`src/rtl/reg_write_arbiter.sv`:
```
// rtl/reg_write_arbiter.sv - round-robin write arbiter driving a shared enable-gated register bank
module reg_write_arbiter #(
    parameter int NUM_REQ  = 4,
    parameter int NUM_REGS = 8,
    parameter int DATA_W   = 8,
    parameter int ADDR_W   = 3
) (
    input  logic                        clk,
    input  logic                        reset,
    input  logic                        hold,
    input  logic [NUM_REQ-1:0]          req,
    input  logic [NUM_REQ*ADDR_W-1:0]   req_addr,
    input  logic [NUM_REQ*DATA_W-1:0]   req_data,
    output logic [NUM_REQ-1:0]          gnt,
    output logic [NUM_REGS-1:0]         reg_en,
    output logic [DATA_W-1:0]           reg_d,
    output logic                        addr_err,
    output logic                        busy
);

    localparam int PTR_W = (NUM_REQ > 1) ? $clog2(NUM_REQ) : 1;
    localparam logic [PTR_W:0] NREQ = (PTR_W+1)'(NUM_REQ);

    logic [PTR_W-1:0]    ptr;
    logic [NUM_REQ-1:0]  eligible;
    logic                found;
    logic [PTR_W-1:0]    win;
    logic [PTR_W:0]      cand;
    logic [ADDR_W-1:0]   win_addr;
    logic [DATA_W-1:0]   win_data;
    logic [NUM_REQ-1:0]  gnt_next;
    logic [NUM_REGS-1:0] en_next;
    logic                err_next;
    logic [PTR_W-1:0]    ptr_next;

    // The requester holding gnt this cycle is masked so a late-dropped req is not re-granted.
    assign eligible = req & ~gnt;

    always_comb begin
        found = 1'b0;
        win   = '0;
        cand  = '0;
        for (int k = 0; k < NUM_REQ; k++) begin
            cand = {1'b0, ptr} + (PTR_W+1)'(k);
            if (cand >= NREQ) begin
                cand = cand - NREQ;
            end
            if (!found && eligible[cand[PTR_W-1:0]]) begin
                found = 1'b1;
                win   = cand[PTR_W-1:0];
            end
        end
    end

    always_comb begin
        win_addr = '0;
        win_data = '0;
        gnt_next = '0;
        for (int i = 0; i < NUM_REQ; i++) begin
            if (win == PTR_W'(i)) begin
                win_addr    = req_addr[i*ADDR_W +: ADDR_W];
                win_data    = req_data[i*DATA_W +: DATA_W];
                gnt_next[i] = 1'b1;
            end
        end
    end

    // Out-of-range addresses enable no word and raise addr_err instead.
    always_comb begin
        en_next = '0;
        for (int r = 0; r < NUM_REGS; r++) begin
            en_next[r] = (32'(win_addr) == r);
        end
        err_next = (32'(win_addr) >= NUM_REGS);
        ptr_next = (win == PTR_W'(NUM_REQ - 1)) ? '0 : win + PTR_W'(1);
    end

    always_ff @(posedge clk) begin
        if (reset) begin
            gnt      <= '0;
            reg_en   <= '0;
            reg_d    <= '0;
            addr_err <= 1'b0;
            busy     <= 1'b0;
            ptr      <= '0;
        end else begin
            busy <= |eligible;
            if (!hold && found) begin
                gnt      <= gnt_next;
                reg_en   <= en_next;
                reg_d    <= win_data;
                addr_err <= err_next;
                ptr      <= ptr_next;
            end else begin
                gnt      <= '0;
                reg_en   <= '0;
                addr_err <= 1'b0;
            end
        end
    end

endmodule

```
`config.mk`:
```
export PLATFORM = ihp-sg13g2
export DESIGN_NAME = reg_write_arbiter
export DESIGN_NICKNAME = d
export VERILOG_FILES = /design/src/rtl/reg_write_arbiter.sv
export SDC_FILE = /design/constraint.sdc
export NUM_CORES = 1
export LEC_CHECK = 0
export ABC_AREA = 1
export BUFFER_PORTS_ARGS = -buffer_cell sg13g2_buf_1
export CAP_MARGIN = 40
export CORE_MARGIN = 20
export CORE_UTILIZATION = 28
export CTS_CLUSTER_DIAMETER = 150
export DETAILED_ROUTE_END_ITERATION = 6
export GPL_ROUTABILITY_DRIVEN = 0
export MAX_ROUTING_LAYER = Metal4
export PLACE_DENSITY_LB_ADDON = 0.12
export SYNTH_ARGS = -nofsm -noshare
export SYNTH_HDL_FRONTEND = slang
export SYNTH_SLANG_ARGS = --single-unit
export TNS_END_PERCENT = 1
```
`constraint.sdc`:
```
create_clock -name clk -period 1.5 [get_ports clk]
set_input_delay 0.3 -clock clk [delete_from_list [all_inputs] [get_ports clk]]
set_output_delay 0.3 -clock clk [all_outputs]
set_load 0.03 [all_outputs]
```
Yosys cells after proc, flatten, opt, wreduce, memory -nomap -nowiden. Cells that the tools add are included. W data, S select, Z words.

Word-level logic and storage cells: 79. Register bits after elaboration: 23. Output and inout bits: 22.

Mux-type cells: 33. Equality and inequality tests: 10. $add $sub $neg: 8. Bitwise gates (word level): 3. Reductions and logical operators: 12. Order comparisons: 8.

Operator list (number): $mux W8 (4); $mux W2 (9); $eq A3 B3 Y1 const B (4); $lt A2 B3 Y1 const B (4); $mux W1 (12); $mux W3 (4); $ge A3 B3 Y1 const B (3); $bmux W1 S2 (4); $sub A2 B1 Y2 const B (4); $add A2 B2 Y3 const B (2); $eq A3 B2 Y1 const B (2); $and A4 B4 Y4 (1); $eq A2 B2 Y1 const B (2); $logic_and A1 B1 Y1 (4); $logic_not A1 Y1 (4); $not A4 Y4 (1); $reduce_or A4 Y1 (1); $add A2 B1 Y3 const B (1); $eq A3 B1 Y1 const B (1); $ge A2 B3 Y1 const B (1); $logic_not A3 Y1 (1); $add A2 B1 Y2 const B (1); $eq A2 B1 Y1 const B (1); $logic_not A2 Y1 (1); other kinds (2) (2).

Longest topological paths before layout.
Depth in word-level cells: 20. Depth in mapped cells: 17. Mapped depth without buffers: 17.

Worst setup path before layout. OpenSTA, ideal clock, no wires.

Path type: register to register. From: reg ptr[0]. To: reg reg_en[5]. Stages on the path, launching flop included: 14. Library setup time: 0.121 ns. Arrival time: 1.273 ns. Setup slack: 0.106 ns. Data required time: 1.379 ns. Path buffers: 2. Period minus slack after synthesis: 1.394 ns. Path through: dfrbpq_1 > buf_16 > xnor2_1 > nand3_1 > nand2_2 > nand3b_1 > nand2_1 > nand2_2 > buf_8 > nor3_1 > nor2_1 > nand2_1 > nand2_2 > nor2_1.

Longest elaborated chain between the ends: 20. Elaborated cells on any way between the ends: 49. Those cells by class: 7 x add/sub; 4 x order compare; 4 x eq/ne; 24 x mux; 1 x bitwise; 9 x reduce/logical.

Ends and longest elaborated chain: start, declared (line 24) `logic [PTR_W-1:0] ptr;`; start signal, assigned (line 93) `ptr <= ptr_next;`; parallel branches: the longest is 20 deep, another holds $add A2 B1 Y3; end signal, assigned (line 90) `reg_en <= en_next;`; end, declared (line 15) `output logic [NUM_REGS-1:0] reg_en,`.

Parallel ways; which one is timed is not known. The select of a mux whose other input is x is not followed. A chain may end at the register's enable or synchronous reset.

Worst setup path after layout.
From: reg ptr[0]. To: reg reg_en[1].

Longest elaborated chain between the ends: 20. Elaborated cells on any way between the ends: 49. Those cells by class: 7 x add/sub; 4 x order compare; 4 x eq/ne; 24 x mux; 1 x bitwise; 9 x reduce/logical.

Ends and longest elaborated chain: parallel branches: the longest is 20 deep, another holds $add A2 B1 Y3.

Parallel ways; which one is timed is not known. The select of a mux whose other input is x is not followed.

==> run summary <==
Status - complete, but fails checks
Failing checks - negative setup slack
Final core utilization - 41.2%
RR Endpoint - reg_en[1]
Power per cell area - 633 mW/mm²
TAP cells - 0
Ratio of cells with drive above 1 in the final layout - 16.5%
Crit path DAT - 1.59 ns
R2r worst-path depth - 14
Final worst slack - -0.0198 ns
CTS Hold Bufs - 0
Clock power share - 10.3%
Post-route ant nets - 0
Total CTS buffers - 5
Setup Crit Path Kind - reg2reg
Crit-path most repeated cell - nand2_2
Row cnt - 26
Distinct cells, synth - 23
Longest Clk Path Bufs - 2
DR iter-0 viols - 50
Mapped Cells - 231
Pins over their fanout limit - 0
Initial antenna violation count - 0
Tmin final - 1.52 ns
YS warnings - 1
Slew Viols, Final - 0
Synthesized flop and latch total - 23
Worst path slowest cell - dfrbpq_2
Congestion Overflow GR - 0
Setup TNS - -0.183 ns
H-tree depth - 2
CTS sink cnt - 23
CP Data Required Time - 1.57 ns
Vias in the first global route - 1904
Reg clk slew, reported paths - 0.05 ns
Switching Fraction - 36.5%
Slew HR - 92.1%
Leakage power - 371 nW
HP Start - reset
Top delay family on crit path - simple AND/OR/NAND/NOR gates
Avg Synthesized Cell Area - 12.4 µm²
Clk_skew - 0.00516 ns
Largest net degree at the start of global routing - 9
Post-DP HPWL - 6360 µm
Fillers - 695
Cell internal pwr - 1.64 mW
Switching pwr - 0.943 mW
Setup crit end kind - flip-flop
Worst min path class - in2reg
Die Height - 141 µm
Worst-Margin Slew - 0.197 ns
P&R area growth vs syn - 42.3%
Avg WL per Cell - 19.7 µm
Period utilisation layout - 101%
Die X-Extent - 141 µm
RR Startpoint - ptr[0]
Global-route wire length before repair - 11600 µm
First-pass DRT Iterations - 4
Io pins - 73
RSZ-0062 raised after global routing - true
Worst Hold Path EP - busy
R2R Setup Slk - -0.02 ns
CTS tree - built
N_diodes - 0
CP Max Fanout - 6
Sequential power share - 38.2%
Max Cap Violations - 0
Core area - 0.00991 mm²
Crit-path cells - xnor2_1 -> nand3_1 -> nand2_2 -> nand3b_1 -> nand2_1 -> nand2_2 -> buf_2 -> nor2_2 -> nand2_2 -> nand2_2 -> inv_2 -> nand2_2 -> nand2_2 -> nor2_1
Routed vias - 1757
Biggest area consumer among synthesized cells - dfrbpq_1
Skew-Pair Late Insertion Delay - 0.19 ns
Final setup violation count - 14
Overall routed net length - 7420 µm
Hold depth - 2
Max VDD drop - 3.15 mV
Post-place setup slack - -0.119 ns
Combinational fraction of design power - 51.5%
Drt drc - 0
Synth top area share - 39.3%
Max Freq - 658 MHz
Root Buffer - buf_4
Total track usage - 7.33%
CP startpoint kind - flip-flop
Crit path buffers/inverters - 2
Post-Syn Area - 0.00286 mm²
Post-synthesis sequential area ratio - 39.3%
CP max stage delay - 0.23 ns
Vias/cell - 4.67
Top area cells in the synthesized netlist - dfrbpq_1, nand2_1, nand3_1, nor2_1, nor2b_1
Die area - 0.0199 mm²
Port bufs - 71
Final Hold Fails - 0
Final nets - 428
Starting density of the core - 28.9%
Pwr Total - 2.58 mW
[cell usage in the layout, fill, tap and decap left out]
| cell | Yosys | final |
|---|---|---|
| buf_1 | 2 | 112 |
| nand2_1 | 66 | 47 |
| nand3_1 | 27 | 27 |
| nor2_1 | 32 | 26 |
| nand2_2 | 7 | 26 |
| tiehi | 1 | 23 |
| dfrbpq_1 | 23 | 22 |
| inv_1 | 16 | 15 |
| nor2_2 | 7 | 13 |
| nor2b_1 | 13 | 12 |
| a21oi_1 | 11 | 11 |
| o21ai_1 | 10 | 10 |
| buf_4 | 1 | 7 |
| nor3_1 | 5 | 5 |
| inv_2 | 2 | 4 |
| buf_2 | 0 | 4 |
| buf_8 | 1 | 4 |
| nor2b_2 | 1 | 2 |
| nand4_1 | 1 | 1 |
| inv_4 | 1 | 1 |
| xnor2_1 | 1 | 1 |
| nand3b_1 | 1 | 1 |
| tielo | 1 | 1 |
| dfrbpq_2 | 0 | 1 |
[cells in the mapped netlist]
cell	instances
nor2b_2	1
nor3_1	5
a21oi_1	11
xnor2_1	1
nand3_1	27
buf_16	1
inv_1	16
o21ai_1	10
tielo	1
nor2_1	32
nor2b_1	13
tiehi	1
buf_4	1
inv_4	1
buf_1	2
nand3b_1	1
dfrbpq_1	23
nand4_1	1
inv_2	2
nand2_1	66
nand2_2	7
buf_8	1
nor2_2	7
[how the worst max path moves through the flow]
stage          startpoint        end  slack [ns]  depth (start not counted)
6_report           ptr[0]  reg_en[1]       -0.02                         14
3_5_place_dp       req[0]   reg_d[7]       -0.12                         14
5_1_grt            ptr[0]   reg_d[4]       -0.16                         12
2_1_floorplan      ptr[0]  reg_en[5]        0.11                         13
3_3_place_gp       req[0]   reg_d[7]       -0.13                         14
4_1_cts            ptr[0]   reg_d[7]       -0.01                         15
[registers in the layout (all words and copies together), names as in the netlist]
| signal | cells |
|---|---|
| busy | 1 |
| gnt | 4 |
| ptr | 2 |
| reg_d | 8 |
| reg_en | 8 |
[what timing repair did]
action	in CTS	in global routing
resized for setup	20	13
pin swaps	14	8
endpoints found under the hold margin	0	0
setup endpoints to repair	16	18
cloned	0	0
setup buffers	7	0
[area by class of cell]
cell class                      instances  area [µm²]  area share [%]
Timing Repair Buffer                  122         973            23.9
Clock inverter                          1        5.44           0.134
Inverter                               19         116            2.85
Clock buffer                            5        72.6            1.78
Tie cell                               24         174            4.27
Multi-Input combinational cell        182        1610            39.4
Sequential cell                        23        1130            27.7
[layer usage]
layer / global-route usage (%) / vias up / wire length (µm)
Metal1: - / 1015 / -
Metal2: 12.3 / 724 / 3770
Metal3: 9.07 / 18 / 3510
Metal4: 0 / 0 / 132
Metal5: - / - / 0
[power groups by stage]
stage,logic [mW],registers [mW],clock network (mW)
after CTS,1.30,0.988,0.285
after floorplan,0.682,1.08,0
after global placement,1.17,0.998,0
final,1.33,0.988,0.265
after global routing,1.49,0.994,0.308
after detailed placement,1.17,0.999,0
[per-stage QoR]
step	cell area [µm²]	std cells	hold WS, ns
after floorplan	3020	253	0.356
after global placement	3820	364	0.334
after detailed placement	3820	364	0.331
after CTS	4030	377	0.257
after global routing	4080	376	0.253
final	4080	376	0.265
[kinds of logic (layout without fill, tap and decap cells)]
group | Yosys count | in the layout | synth area share [%]
simple gates | 160 | 160 | 45.7
buf+inv | 24 | 147 | 7.35
flops | 23 | 23 | 39.3
compound gates | 21 | 21 | 6.65
other cells | 2 | 24 | 0.507
xor+xnor | 1 | 1 | 0.507
(Power assumes the default switching activity.)
